### src/rtl/cpu_defs.sv
// Shared CPU type definitions: register/data widths, load operation encoding
// and the memory-stage state encoding.
package cpu_defs;

  typedef logic [31:0] uint32_t;
  typedef logic [4:0]  reg_addr_t;

  typedef enum logic [2:0] {
    NONE = 3'd0,
    LB   = 3'd1,
    LBU  = 3'd2,
    LH   = 3'd3,
    LHU  = 3'd4,
    LW   = 3'd5,
    LWL  = 3'd6,
    LWR  = 3'd7
  } load_op_t;

  typedef enum logic [1:0] {
    S_EMPTY   = 2'd0,
    S_WAIT    = 2'd1,
    S_READY   = 2'd2,
    S_DISCARD = 2'd3
  } ms_state_t;

  localparam logic [3:0] WE_ALL  = 4'b1111;
  localparam logic [3:0] WE_NONE = 4'b0000;

endpackage

### src/rtl/load_align.sv
// Combinational alignment of a data SRAM word into a register write value
// and per-byte write enable for byte, half, word and unaligned word loads.
module load_align
  import cpu_defs::*;
(
  input  load_op_t  op,
  input  logic [1:0] addr_lo,
  input  uint32_t   rdata,
  input  reg_addr_t dest,
  output uint32_t   result,
  output logic [3:0] rf_we
);

  uint32_t     byte_shift;
  logic [7:0]  sel_byte;
  logic [15:0] sel_half;

  // NOTE: every output of this block gets a default first, so no path through
  // the case statement can leave a value undriven and infer a latch.
  always_comb begin
    result     = '0;
    rf_we      = WE_NONE;
    byte_shift = rdata >> {addr_lo, 3'b000};
    sel_byte   = byte_shift[7:0];
    sel_half   = addr_lo[1] ? rdata[31:16] : rdata[15:0];

    unique case (op)
      LB:  begin result = {{24{sel_byte[7]}}, sel_byte};  rf_we = WE_ALL; end
      LBU: begin result = {24'b0, sel_byte};              rf_we = WE_ALL; end
      LH:  begin result = {{16{sel_half[15]}}, sel_half}; rf_we = WE_ALL; end
      LHU: begin result = {16'b0, sel_half};              rf_we = WE_ALL; end
      LW:  begin result = rdata;                          rf_we = WE_ALL; end
      // Unaligned halves: LWL fills from the MSB down, LWR from the LSB up.
      LWL: begin
        result = rdata << {~addr_lo, 3'b000};
        rf_we  = WE_ALL << ~addr_lo;
      end
      LWR: begin
        result = rdata >> {addr_lo, 3'b000};
        rf_we  = WE_ALL >> addr_lo;
      end
      default: ;
    endcase

    if (dest == '0) rf_we = WE_NONE;
  end

endmodule

### src/rtl/mem_load_unit.sv
// Memory pipeline stage: holds one EX op, waits for the data SRAM response on
// loads, aligns it, and forwards the result to writeback.
module mem_load_unit
  import cpu_defs::*;
(
  input  logic       clk,
  input  logic       reset,
  input  logic       es_to_ms_valid,
  output logic       ms_allowin,
  input  load_op_t   es_load_op,
  input  logic [1:0] es_addr_lo,
  input  reg_addr_t  es_dest,
  input  uint32_t    es_result,
  input  logic       es_mfc0,
  input  uint32_t    es_pc,
  input  logic       data_ok,
  input  uint32_t    data_rdata,
  input  logic       ws_allowin,
  input  logic       flush,
  output logic       ms_to_ws_valid,
  output reg_addr_t  ms_dest,
  output uint32_t    ms_result,
  output logic [3:0] ms_rf_we,
  output logic       ms_mfc0,
  output logic       ms_data_pending,
  output uint32_t    ms_pc
);

  ms_state_t  state_q;
  load_op_t   op_q;
  logic [1:0] addr_lo_q;
  reg_addr_t  dest_q;
  uint32_t    result_q;
  logic [3:0] rf_we_q;
  logic       mfc0_q;
  uint32_t    pc_q;

  uint32_t    align_result;
  logic [3:0] align_rf_we;
  logic       accept;
  logic       es_is_load;

  load_align u_align (
    .op      (op_q),
    .addr_lo (addr_lo_q),
    .rdata   (data_rdata),
    .dest    (dest_q),
    .result  (align_result),
    .rf_we   (align_rf_we)
  );

  assign ms_allowin = (state_q == S_EMPTY) || ((state_q == S_READY) && ws_allowin);
  assign accept     = es_to_ms_valid && ms_allowin && !flush;
  assign es_is_load = (es_load_op != NONE);

  // NOTE: all state is updated with non-blocking assignments so every register
  // samples the pre-edge value of every other register.
  always_ff @(posedge clk or posedge reset) begin
    if (reset) begin
      state_q   <= S_EMPTY;
      op_q      <= NONE;
      addr_lo_q <= '0;
      dest_q    <= '0;
      result_q  <= '0;
      rf_we_q   <= WE_NONE;
      mfc0_q    <= 1'b0;
      pc_q      <= '0;
    end else begin
      unique case (state_q)
        S_EMPTY, S_READY: begin
          if (flush)                                 state_q <= S_EMPTY;
          else if (accept)                           state_q <= es_is_load ? S_WAIT : S_READY;
          else if (state_q == S_READY && ws_allowin) state_q <= S_EMPTY;
        end
        S_WAIT: begin
          // A response arriving with the flush is already consumed; nothing to discard.
          if (flush) state_q <= data_ok ? S_EMPTY : S_DISCARD;
          else if (data_ok) begin
            state_q  <= S_READY;
            result_q <= align_result;
            rf_we_q  <= align_rf_we;
          end
        end
        S_DISCARD: if (data_ok) state_q <= S_EMPTY;
        default: state_q <= S_EMPTY;
      endcase

      if (accept) begin
        op_q      <= es_load_op;
        addr_lo_q <= es_addr_lo;
        dest_q    <= es_dest;
        mfc0_q    <= es_mfc0;
        pc_q      <= es_pc;
        if (!es_is_load) begin
          result_q <= es_result;
          rf_we_q  <= (es_dest == '0) ? WE_NONE : WE_ALL;
        end
      end
    end
  end

  assign ms_to_ws_valid  = (state_q == S_READY) && !flush;
  assign ms_data_pending = (state_q == S_WAIT);
  assign ms_dest         = (state_q == S_WAIT || state_q == S_READY) ? dest_q : '0;
  assign ms_rf_we        = (state_q == S_READY) ? rf_we_q : WE_NONE;
  assign ms_result       = result_q;
  assign ms_mfc0         = mfc0_q;
  assign ms_pc           = pc_q;

endmodule

### config.mk
export PLATFORM = asap7
export DESIGN_NAME = mem_load_unit
export DESIGN_NICKNAME = d
export VERILOG_FILES = /design/src/rtl/cpu_defs.sv /design/src/rtl/load_align.sv /design/src/rtl/mem_load_unit.sv
export SDC_FILE = /design/constraint.sdc
export NUM_CORES = 1
export LEC_CHECK = 0
export CORE_AREA = 1 1 13.9 14.1
export CORNER = BC
export CTS_CLUSTER_DIAMETER = 25
export CTS_CLUSTER_SIZE = 14
export DETAILED_ROUTE_END_ITERATION = 16
export DIE_AREA = 0 0 14.9 15.1
export DONT_BUFFER_PORTS = 1
export GPL_ROUTABILITY_DRIVEN = 0
export PLACE_DENSITY = 0.66
export SLEW_MARGIN = 20
export SYNTH_ARGS = -nofsm -noshare
export SYNTH_HDL_FRONTEND = slang
export SYNTH_HIERARCHICAL = 1
export SYNTH_MINIMUM_KEEP_SIZE = 0
export SYNTH_SLANG_ARGS = --single-unit
### constraint.sdc
# times in ps, capacitances in fF
create_clock -name clk -period 209 [get_ports clk]
set_input_delay 20.9 -clock clk [delete_from_list [all_inputs] [get_ports clk]]
set_output_delay 20.9 -clock clk [all_outputs]
set_load 2 [all_outputs]
Word level (Yosys, flattened, before mapping)
Index checks and enable logic that the tools add are counted.

cells by class
  equality and inequality tests = 13
  shift-type cells = 4
  reductions and logical operators = 14
  mux-type cells = 26
  bitwise logic cells = 1

operators with widths
  cell                                             number
  one-hot mux 32 bit (7 select lines)              1
  two-way mux 32 bit                               5
  two-way mux 4 bit                                8
  << shifter 32 x 5 -> 32 bit                      1
  >> shifter 32 x 5 -> 32 bit                      1
  two-way mux 16 bit                               1
  two-way mux 2 bit                                8
  == test 3 bit, second input constant             4
  one-hot mux 4 bit (3 select lines)               1
  zero test 5 bit                                  2
  == test 3 x 2 -> 1 bit, second input constant    2
  one-hot mux 2 bit (3 select lines)               1
  two-way mux 5 bit                                1
  OR reduction 5 bit                               1
  == test 2 bit, second input constant             2
  logical AND 1 bit                                4
  != test 4 bit, second input constant             1
  << shifter 4 x 2 -> 4 bit, first input constant  1
  >> shifter 4 x 2 -> 4 bit, first input constant  1
  == test 3 x 1 -> 1 bit, second input constant    1
  != test 3 bit, second input constant             1
  AND reduction 3 bit                              1
  nonzero test 3 bit                               1
  == test 2 x 1 -> 1 bit, second input constant    1
  other kinds (6)                                  7

word-level totals
  word-level logic and storage cells = 66
  input port bits = 113
  output and inout port bits = 77
  register bits after elaboration = 81

Longest topological paths before layout
Gate-level depths: netlist of run 1.

  word-level depth = 9
  mapped depth = 11
  mapped depth without buffers = 8

Hierarchy
Netlist of run 1, hierarchy kept.

by module, submodules not included
  module         area each (sq um)  cells an instance  times used  seq. area each (sq um)
  mem_load_unit  59.268             403                1           30.705
  load_align     22.074             209                1           0.000

Least setup slack after synthesis of run 1
No wires, ideal clock.

  kind = reg-to-reg
  start point = register addr_lo_q[0]
  end point = register result_q[24], in the netlist ms_result[24]
  setup slack = -18.7 ps
  buffers on the path = 2
  data arrival time = 222.5 ps
  library setup time = 5.2 ps
  clock period less this slack = 227.7 ps
  cell stages (with the launch flop) = 11
  required time = 203.8 ps
  cells stage by stage = DFFASRHQNx1 INVx1 INVx2 AO21x1 OA21x2 AO32x1 BUFx6f BUFx12f AO221x1 AO22x1 AO21x2

between the ends
  cells in the longest elaborated chain, start to end = 8
  elaborated cells between the ends (all ways) = 9
  classes of those cells = shift: 2; mux: 6; bitwise: 1

ends and longest elaborated chain
  item                                     RTL line             source
  from (decl)                              mem_load_unit.sv:31  logic [1:0] addr_lo_q;
  from (signal assigned)                   mem_load_unit.sv:90  addr_lo_q <= es_addr_lo;
  NOT 2 bit                                load_align.sv:35     result = rdata << {~addr_lo, 3'b000};
  << shifter 32 x 5 -> 32 bit              load_align.sv:35
  one-hot mux 32 bit (7 select lines) (*)  load_align.sv:27     unique case (op)
  net align_result[24]                     mem_load_unit.sv:38  uint32_t align_result;
  two-way mux 32 bit (*)                   mem_load_unit.sv:78  else if (data_ok) begin
  two-way mux 32 bit (*)                   mem_load_unit.sv:77  if (flush) state_q <= data_ok ? S_EMPTY : S_DISCARD;
  two-way mux 32 bit (*)                   mem_load_unit.sv:69  unique case (state_q)
  two-way mux 32 bit                       mem_load_unit.sv:94  if (!es_is_load) begin
  two-way mux 32 bit (*)                   mem_load_unit.sv:88  if (accept) begin
  to (signal assigned)                     mem_load_unit.sv:80  result_q <= align_result;
  to (signal assigned)                     mem_load_unit.sv:95  result_q <= es_result;
  to (decl)                                mem_load_unit.sv:33  uint32_t result_q;

Mark *: on every way through the listed nets, which the timed path passes. The rest lies on a longest branch.
A chain may end at the register's enable or synchronous reset.

Final worst setup path of run 1
  start point = register addr_lo_q[0]
  end point = register result_q[28], in the netlist ms_result[28]

The elaborated chain is that of the path after synthesis.

==> summary.md, run 1 <==
| Metric | Value |
|---|---|
| Max cap viols | 0 |
| Maximum VDD drop | about 6.1 mV |
| DR WL/cell | approximately 2.2 um |
| Failing checks | negative setup slack |
| Power Density | between 20000 and 30000 nW/um^2 |
| Worst Path Required | ~250 ps |
| # port buffers | 0 |
| Final Skew | roughly 3.2 ps |
| Die Area | between 200 and 250 um^2 |
| Crit share post-route | 1.09 |
| Combinational power share | 0.554 |
| Post-Layout Cell Count | between 900 and 1k |
| Slowest-stage cell, CP | DFFASRHQNx1 |
| DR vias | approximately 7k |
| Worst-path cell chain | INVx2 -> AND2x2 -> AO21x1 -> OA21x2 -> AO32x1 -> BUFx6f -> AO221x1 -> AO22x1 -> AO21x2 |
| Synth Instances | 612 |
| Post-route minimum period | 227 ps |
| Core ar. | approximately 170 um^2 |
| Final Hold Fails | 0 |
| Switching Fraction | 0.366 |
| DR iter-0 viols | 190 |
| Status | finished, violations left |
| Clk buf depth | 2 |
| Grt ovf | 0 |
| Post-synth ARST share | 1.00 |
| Flop pwr share | 0.320 |
| Pleak | ~58 nW |
| First-pass GRT wire length | ~3.3 mm |
| # IOs | 190 |
| Final setup vio count | 32 |
| Rows | between 40 and 50 |
| TritonCTS Sinks | 81 |
| Critical path arrival | around 270 ps |
| Worst Tran Pin Value | about 72 ps |
| Die H | 15.1 um |
| Vias in the first global route | ~6.5k |
| Ant diodes | 0 |
| Clk slew on worst S/H paths | about 20 ps |
| TritonCTS Buffers | 9 |
| Clock Latency Late Sink | approximately 47 ps |
| FF+latch count, synth | 81 |
| CTS tree | done |
| Wl on M2 | 702 um |
| Max Clk Rate | 4410 MHz |
| WL M4 | 297 um |
| Hold Path Stages | 3 |
| Synthesized area | 81.3 um^2 |
| Final Net Count | 993 |
| Synthesized area per cell | roughly 0.13 um^2 |
| Crit path max fanout | 11 |
| Residual DRC | 0 |
| Distinct cells, synth | 34 |
| Share of cells above drive strength 1 | 0.549 |
| RSZ-0062 raised after global routing | true |
| Final Max Tran Viols | 0 |
| Starting Density | 0.488 |
| H-tree depth | 3 |
| Vias per cell | between 7 and 8 |
| Root Driver | BUFx4 |
| Setup ws final | -17.9 ps |
| Largest net degree at the start of global routing | between 40 and 50 |
| Synth warn | 33 |
| HPWL Detailed | approximately 1.6 mm |
| Fill cells | 819 |
| Routed wire length | around 2.2 mm |
| Max_slew headroom | 0.774 |
| Worst Setup End Kind | flop |
| TritonRoute pass-1 iters | 4 |
| Gr usage total | 0.114 |
| Area grow syn2layout | 27.2% |
| CP Class | flop to flop |
| Internal Power | 0.00196 W |
| Clk pwr share | 0.126 |
| Routed Antenna Nets | 0 |
| Sequential area share after synthesis | 0.377 |
| Reg2Reg Depth | 9 |
| DP Worst Slack | -20.1 ps |
| Slowest stage delay, CP | roughly 44 ps |
| Dpl cells | around 800 |
| DR WL M3 | approximately 1.0 mm |
| Commonest register cell after synthesis | DFFASRHQNx1 |
| Hold crit path type | input pin to flop |
| Die Width | around 15 um |
| Startpoint type of the worst setup path | flop |
| Net Switching | about 0.0011 W |
worst max-delay path, delay by kind of cell (launching register included):
| kind | cells | cell delay (ps) |
|---|---|---|
| flops | 1 | 44 |
| simple gates | 1 | 18 |
| compound gates | 6 | 126 |
| buf+inv | 2 | 32 |
routing by layer:
layer | global-route usage | up-vias | part of all wire
M1 | - | 2563 | -
M2 | 0.234 | 3739 | 0.32
M3 | 0.235 | 598 | 0.48
M4 | 0.0502 | 126 | 0.14
M5 | 0.0395 | 0 | 0.054
M6 | 0 | 0 | 0
M7 | 0 | - | 0
Yosys cell counts (all sizes together), types with 3 or more instances:
| master | instances | share of area |
|---|---|---|
| OR3 | 10 | 0.011 |
| INV | 94 | 0.052 |
| OA21 | 55 | 0.069 |
| AND2 | 62 | 0.067 |
| AO222 | 22 | 0.047 |
| AO22 | 29 | 0.047 |
| DFFASRHQN | 81 | 0.38 |
| OA31 | 13 | 0.035 |
| BUF | 41 | 0.045 |
| OA211 | 4 | 0.0057 |
| AND3 | 15 | 0.016 |
| OR2 | 57 | 0.061 |
| OAI21 | 3 | 0.0043 |
| NOR2 | 22 | 0.024 |
| AO221 | 20 | 0.036 |
| AO21 | 60 | 0.068 |
| NAND2 | 12 | 0.013 |
power by group through the flow:
stage / sequential (W) / clock [W] / combinational [W]
floorplan: 0.000996 / 0 / 0.00138
global placement: 0.00100 / 0 / 0.00158
detailed placement: 0.00100 / 0 / 0.00160
CTS: 0.000990 / 0.000396 / 0.00170
global route: 0.00100 / 0.000413 / 0.00177
finish: 0.000989 / 0.000390 / 0.00171
layout by cell type, fill, tap and decap left out, types with 2 or more instances in the layout:
cell type | Yosys | layout
OR3x1 | 10 | 10
OA31x2 | 13 | 13
AO21x1 | 42 | 41
AO222x2 | 22 | 22
AND3x1 | 15 | 13
AO221x1 | 20 | 19
OA211x2 | 4 | 4
XNOR2x2 | 2 | 2
BUFx8 | 0 | 2
NOR2x1 | 21 | 21
BUFx6f | 5 | 12
BUFx2 | 26 | 169
OR5x1 | 2 | 2
OA21x2 | 55 | 55
BUFx3 | 9 | 40
AND2x2 | 62 | 60
AND3x2 | 0 | 2
DFFASRHQNx1 | 81 | 81
OAI21x1 | 3 | 3
INVx2 | 4 | 10
AO21x2 | 18 | 19
BUFx4 | 0 | 9
TIEHIx1 | 1 | 81
NAND2x1 | 12 | 12
INVx1 | 89 | 83
AO22x1 | 29 | 29
AND2x4 | 0 | 2
OR2x2 | 57 | 57
kinds of logic (layout without fill, tap and decap cells):
group | after synthesis | after routing | share of synthesized area
XOR/XNOR | 2 | 2 | 0.00394
other | 1 | 81 | 0.000538
buffers and inverters | 135 | 328 | 0.0968
AO/OA/AOI/OAI | 210 | 210 | 0.320
flip-flops | 81 | 81 | 0.377
AND/OR/NAND/NOR | 183 | 183 | 0.201
repair_timing:
item                                    CTS  global route
resized for setup                         5             0
endpoints found under the hold margin    97            13
hold buffers                            153            13
endpoints found under the setup margin   32            32
setup buffers                             3             0
pin swaps                                 7             3
state kept, by name (all words and copies together), names as in the netlist:
| name | cells |
|---|---|
| ms_pc | 32 |
| ms_result | 32 |
| dest_q | 5 |
| rf_we_q | 4 |
| op_q | 3 |
| addr_lo_q | 2 |
| state_q | 2 |
| ms_mfc0 | 1 |
stage by stage:
step / power [W] / utilization / hold slack (ps) / setup TNS [ps] / cell area, um^2
after floorplan: 0.00237 / - / 25.8 / -230 / 85.2
after global placement: 0.00259 / 0.535 / 23.0 / -320 / 89.1
after detailed placement: 0.00260 / 0.535 / 23.2 / -367 / 89.1
after CTS: 0.00309 / 0.615 / 0.220 / -226 / 102
after global routing: 0.00318 / 0.621 / 0.226 / -429 / 103
final: 0.00309 / 0.621 / 2.27 / -303 / 103
area by class of cell:
| class | instances | area, um^2 | area share |
|---|---|---|---|
| well taps | 96 | 2.80 | 0.0271 |
| inverters | 94 | 4.33 | 0.0419 |
| clock inverters | 1 | 0.0875 | 0.000846 |
| flip-flops and latches | 81 | 30.7 | 0.297 |
| clock buffers | 15 | 1.72 | 0.0166 |
| multi-input cells | 395 | 42.9 | 0.415 |
| repair buffers | 218 | 17.4 | 0.168 |
| tie cells | 81 | 3.54 | 0.0343 |
worst paths after layout:
kind	end	startpoint	slack, ps
min reg2reg	rf_we_q[0]$_DFF_PP0_	rf_we_q[0]$_DFF_PP0_	52
max reg2reg	ms_result[28]$_DFF_PP0_	addr_lo_q[0]$_DFFE_PP0P_	-18
max in group asynchronous	ms_result[20]$_DFF_PP0_	reset	176
min	ms_result[27]$_DFF_PP0_	data_rdata[27]	2
max	ms_result[28]$_DFF_PP0_	addr_lo_q[0]$_DFFE_PP0P_	-18
min in group asynchronous	ms_result[5]$_DFF_PP0_	reset	7
(Power assumes the default switching activity.)
==> run 2, diff against run 1 <==
PLACE_DENSITY = 0.69   (was 0.66)
==> summary.md, run 2 (synthesis results as in run 1) <==
| Metric | Value |
|---|---|
| Status | finished, violations left |
| Failing checks | negative setup slack |
| # port buffers | 0 |
| # IOs | 190 |
| Die Area | approximately 220 um^2 |
| Most frequent cells in the layout | 169 x BUFx2, 81 x DFFASRHQNx1, 81 x TIEHIx1 |
| Final Hold Fails | 0 |
| RSZ-0062 raised after global routing | true |
| Routed wire length | around 2.3 mm |
| Vias in the first global route | 6636 |
| Worst Setup End Kind | flop |
| Max Clk Rate | about 4400 MHz |
| DR iter-0 viols | around 210 |
| Final setup vio count | 32 |
| H-tree depth | 3 |
| Slowest stage delay, CP | roughly 44 ps |
| Area grow syn2layout | 29.5% |
| Core ar. | 167 um^2 |
| Gr usage total | 0.119 |
| Startpoint type of the worst setup path | flop |
| Overall Power | ~0.0032 W |
| Die H | 15.1 um |
| Combinational power share | 0.560 |
| Residual DRC | 0 |
| Root Driver | BUFx4 |
| Internal Power | about 0.0020 W |
| Share of cells above drive strength 1 | 0.557 |
| Post-route cell area | about 110 um^2 |
| Slowest-stage cell, CP | DFFASRHQNx1 |
| Maximum VDD drop | slightly below 6 mV |
| Grt ovf | 0 |
| Largest net degree at the start of global routing | 82 |
| Starting Density | 0.488 |
| Rows | 48 |
| Ant diodes | 0 |
| Worst Tran Pin Value | between 100 and 150 ps |
| Clock Latency Late Sink | between 40 and 50 ps |
| HPWL Detailed | 1.57 mm |
| First-pass GRT wire length | 3.41 mm |
| Worst Path Required | 254 ps |
| Vias per cell | 7.19 |
| Pleak | ~60 nW |
| Crit share post-route | 1.09 |
| TritonRoute pass-1 iters | 4 |
| Clk buf depth | 2 |
| Routed Antenna Nets | 0 |
| Switching Fraction | 0.369 |
| Most common cell after layout, fill and taps aside | BUFx2 |
| Final Net Count | 999 |
| Max_slew headroom | 0.630 |
| Area after DPL | about 89 um^2 |
| Net Switching | ~0.0012 W |
| TritonCTS Buffers | 9 |
| Flop pwr share | 0.311 |
| Power Density | 30200 nW/um^2 |
| TritonCTS Sinks | just over 80 |
| Setup ws final | -18.9 ps |
| DR vias | between 7k and 8k |
| Crit path max fanout | 5 |
| Final Max Tran Viols | 0 |
| Post-route minimum period | 228 ps |
| CP Class | flop to flop |
| Worst-path cell chain | INVx2 -> AND2x2 -> AO21x1 -> OA21x2 -> AO32x1 -> BUFx6f -> AO221x1 -> AO22x1 -> AO21x2 |
| TNS Setup | -421 ps |
| DR WL/cell | 2.31 um |
| CTS tree | done |
| Clk slew on worst S/H paths | 19 ps |
| Critical path arrival | between 200 and 300 ps |
| Hold crit path type | input pin to flop |
| Final Skew | ~2.8 ps |
| Die Width | roughly 15 um |
| Max cap viols | 0 |
| Clk pwr share | 0.129 |
[run 2: changes by cell type in the layout (fill, tap and decap cells not counted), sizes merged]
cell	before	now
AND3	15	16
BUF	233	235
INV	95	97
NOR2	22	23
[run 2: layout make-up]
| cell class | count | area, um^2 |
|---|---|---|
| tap | 96 | 2.80 |
| tie | 81 | 3.54 |
| sequential | 81 | 30.7 |
| clock inverter | 3 | 0.248 |
| clock buffer | 13 | 1.63 |
| fill | 791 | 61.3 |
| timing repair buffer | 222 | 18.3 |
| multi-input combinational | 397 | 43.7 |
| inverter | 94 | 4.37 |
[run 2: layer usage]
| layer | wire length, um | GRT usage | part of all wire |
|---|---|---|---|
| M7 | 0 | 0 | 0 |
| M6 | 0 | 0 | 0 |
| M5 | 111 | 0.0391 | 0.049 |
| M4 | 316 | 0.0489 | 0.14 |
| M3 | 1080 | 0.238 | 0.47 |
| M2 | 769 | 0.255 | 0.34 |
[run 2: path summary, 6_finish.rpt]
check / startpoint / endpoint / slack (ps) / cells after the start
hold reg to reg: rf_we_q[2]$_DFF_PP0_ / rf_we_q[2]$_DFF_PP0_ / 50 / 2
max in group asynchronous: reset / ms_result[14]$_DFF_PP0_ / 164 / 4
setup reg to reg: addr_lo_q[0]$_DFFE_PP0P_ / ms_result[28]$_DFF_PP0_ / -19 / 9
min in group asynchronous: reset / ms_pc[30]$_DFFE_PP0P_ / 13 / 4
hold / removal: data_rdata[2] / ms_result[2]$_DFF_PP0_ / 2 / 3
setup / recovery: addr_lo_q[0]$_DFFE_PP0P_ / ms_result[28]$_DFF_PP0_ / -19 / 9
[run 2: stage by stage]
step | setup slack, ps | instances | utilization | hold slack [ps]
2_1_floorplan | -13.7 | 692 | - | 25.8
3_3_place_gp | -15.4 | 795 | 0.534 | 26.0
3_5_place_dp | -17.8 | 795 | 0.534 | 26.0
4_1_cts | -18.0 | 978 | 0.624 | 0.447
5_1_grt | -23.9 | 987 | 0.632 | 0.0698
6_report | -18.9 | 987 | 0.632 | 2.07
[run 2: critical path, delay by kind of cell, from the launching register on]
family          cells  cell delay (ps)
flops               1               44
buf+inv             2               30
simple gates        1               18
compound gates      6              130
[run 2: repair_timing]
| item | 4_1_cts | 5_1_grt |
|---|---|---|
| hold buffers | 161 | 6 |
| gates cloned | 3 | 2 |
| setup endpoints to repair | 35 | 35 |
| resized for setup | 24 | 9 |
| endpoints found under the hold margin | 158 | 6 |
| pin swaps | 7 | 15 |
| setup buffers | 3 | 1 |
[run 2: power groups by stage]
| stage | combinational (W) | clock (W) | sequential, W |
|---|---|---|---|
| 2_1_floorplan | 0.00138 | 0 | 0.000996 |
| 3_3_place_gp | 0.00157 | 0 | 0.00100 |
| 3_5_place_dp | 0.00159 | 0 | 0.00100 |
| 4_1_cts | 0.00173 | 0.000418 | 0.000990 |
| 5_1_grt | 0.00184 | 0.000433 | 0.00100 |
| 6_report | 0.00178 | 0.000410 | 0.000990 |
==> run 3, diff against run 2 <==
CTS_BUF_LIST = BUFx8_ASAP7_75t_R   (was not set)
==> summary.md, run 3 (synthesis results as in run 1) <==
| Metric | Value |
|---|---|
| Area after DPL | between 80 and 90 um^2 |
| Wl on M2 | between 700 and 800 um |
| Status | finished, violations left |
| Largest net degree at the start of global routing | just over 80 |
| # port buffers | 0 |
| Gr usage total | 0.113 |
| CP Class | flop to flop |
| Clock Latency Late Sink | 42 ps |
| Power Density | roughly 32000 nW/um^2 |
| RSZ-0062 raised after global routing | true |
| Ant diodes | 0 |
| Worst Tran Pin Value | between 100 and 150 ps |
| Maximum VDD drop | 6.02 mV |
| Final setup vio count | 32 |
| Final Max Tran Viols | 0 |
| TritonCTS Buffers | 9 |
| Setup ws final | -20.1 ps |
| Share of cells above drive strength 1 | 0.512 |
| DR WL M3 | around 1000 um |
| HPWL Detailed | approximately 1.6 mm |
| Residual DRC | 0 |
| CTS tree | done |
| Worst Setup End Kind | flop |
| Failing checks | negative setup slack |
| Grt ovf | 0 |
| Die H | about 15 um |
| Crit share post-route | 1.10 |
| Slowest-stage cell, CP | DFFASRHQNx1 |
| Vias in the first global route | slightly above 6k |
| Worst-path cell chain | INVx2 -> AND2x2 -> AO21x1 -> OA21x2 -> AO32x1 -> BUFx6f -> AO221x1 -> AO22x1 -> AO21x2 |
| Final Skew | 3.07 ps |
| Critical path arrival | around 270 ps |
| Max cap viols | 0 |
| Vias per cell | 7.35 |
| Rows | 48 |
| DR vias | ~6.7k |
| Die Width | around 15 um |
| First-pass GRT wire length | roughly 3.2 mm |
| R2r setup slk | -20 ps |
| HP Start | ws_allowin |
| Hold crit path type | input pin to flop |
| TritonRoute pass-1 iters | 4 |
| WL M4 | roughly 290 um |
| Max_slew headroom | 0.625 |
| Routed Antenna Nets | 0 |
| Dpl cells | 795 |
| DR WL/cell | between 2 and 2.5 um |
| Clk slew on worst S/H paths | ~13 ps |
| Most common cell after layout, fill and taps aside | BUFx2 |
| H-tree depth | 3 |
| Final Hold Fails | 0 |
| DR iter-0 viols | ~170 |
| Starting Density | 0.488 |
| Area grow syn2layout | 22.4% |
| Root Driver | BUFx8 |
| Routed wire length | about 2.1 mm |
| Slowest stage delay, CP | 42 ps |
| Worst Path Required | about 250 ps |
| Core ar. | ~170 um^2 |
| DP Worst Slack | -17.8 ps |
| Pleak | 55.1 nW |
| Post-Layout Cell Count | slightly above 900 |
| Most frequent cells in the layout | 87 x BUFx2, 81 x INVx1, 81 x DFFASRHQNx1, 81 x TIEHIx1, 57 x OR2x2 |
| RR Startpoint | addr_lo_q[0]$_DFFE_PP0P_ |
| Post-route cell area | about 100 um^2 |
| Die Area | 225 um^2 |
| Max Clk Rate | 4360 MHz |
| Startpoint type of the worst setup path | flop |
| Final Net Count | 919 |
| TritonCTS Sinks | around 80 |
| # IOs | 190 |
| Clk buf depth | 2 |
| CP Launch Point | addr_lo_q[0]$_DFFE_PP0P_ |
| Crit path max fanout | 5 |
| Post-route minimum period | 229 ps |
[run 3: changes by cell type in the layout (fill, tap and decap cells not counted), moves of 2 or more]
| cell | change |
|---|---|
| BUFx12 | -2 |
| BUFx3 | +2 |
| BUFx2 | -82 |
| BUFx4 | -9 |
| BUFx8 | +9 |
| AND2x2 | +2 |
| INVx2 | +2 |
| AND2x4 | -2 |
[run 3: worst max-delay path, delay by kind of cell (launching register included)]
| kind | cells | cell delay, ps |
|---|---|---|
| compound gates | 6 | 131 |
| buf+inv | 2 | 30 |
| flops | 1 | 42 |
| simple gates | 1 | 18 |
[run 3: path summary, 6_finish.rpt]
check,to,depth (start not counted)
max reg2reg,ms_result[28]$_DFF_PP0_,9
max in group asynchronous,ms_result[14]$_DFF_PP0_,3
min,state_q[1]$_DFFE_PP0P_,4
max,ms_result[28]$_DFF_PP0_,9
min in group asynchronous,ms_pc[2]$_DFFE_PP0P_,3
min reg2reg,rf_we_q[2]$_DFF_PP0_,2
[run 3: per-layer routing]
layer | vias to the layer above | part of all wire | track usage
M7 | - | 0 | 0
M5 | 0 | 0.050 | 0.0358
M2 | 3554 | 0.35 | 0.247
M6 | 0 | 0 | 0
M1 | 2416 | - | -
M3 | 583 | 0.47 | 0.222
M4 | 111 | 0.14 | 0.0492
[run 3: power by group]
part	switching [W]	internal (W)	total, W	leakage, nW
Clock	0.000217	0.000228	0.000445	1.78
Combinational	0.000840	0.000892	0.00173	43.7
Sequential	0.000106	0.000887	0.000993	9.60
Total	0.00116	0.00201	0.00317	55.1
[run 3: area by class of cell]
class	count	area [um^2]
fillers	824	67.0
multi-input cells	396	43.4
flip-flops and latches	81	30.7
repair buffers	143	12.6
inverters	94	4.37
tie cells	81	3.54
well taps	96	2.80
clock buffers	10	1.75
clock inverters	6	0.408
[run 3: through the flow]
| stage | total power (W) | TNS [ps] | utilization | hold WS, ps |
|---|---|---|---|---|
| after floorplan | 0.00237 | -230 | - | 25.8 |
| after global placement | 0.00257 | -299 | 0.534 | 26.0 |
| after detailed placement | 0.00259 | -355 | 0.534 | 26.0 |
| after CTS | 0.00313 | -316 | 0.592 | 0.366 |
| after global routing | 0.00327 | -535 | 0.598 | 0.168 |
| final | 0.00317 | -412 | 0.598 | 1.72 |
[run 3: timing repair]
| item | 4_1_cts | 5_1_grt |
|---|---|---|
| endpoints found under the setup margin | 33 | 32 |
| setup buffers | 5 | 1 |
| hold buffers | 86 | 0 |
| gates cloned | 3 | 1 |
| gates resized for setup | 18 | 12 |
| pin swaps | 5 | 11 |
| endpoints found under the hold margin | 130 | 0 |
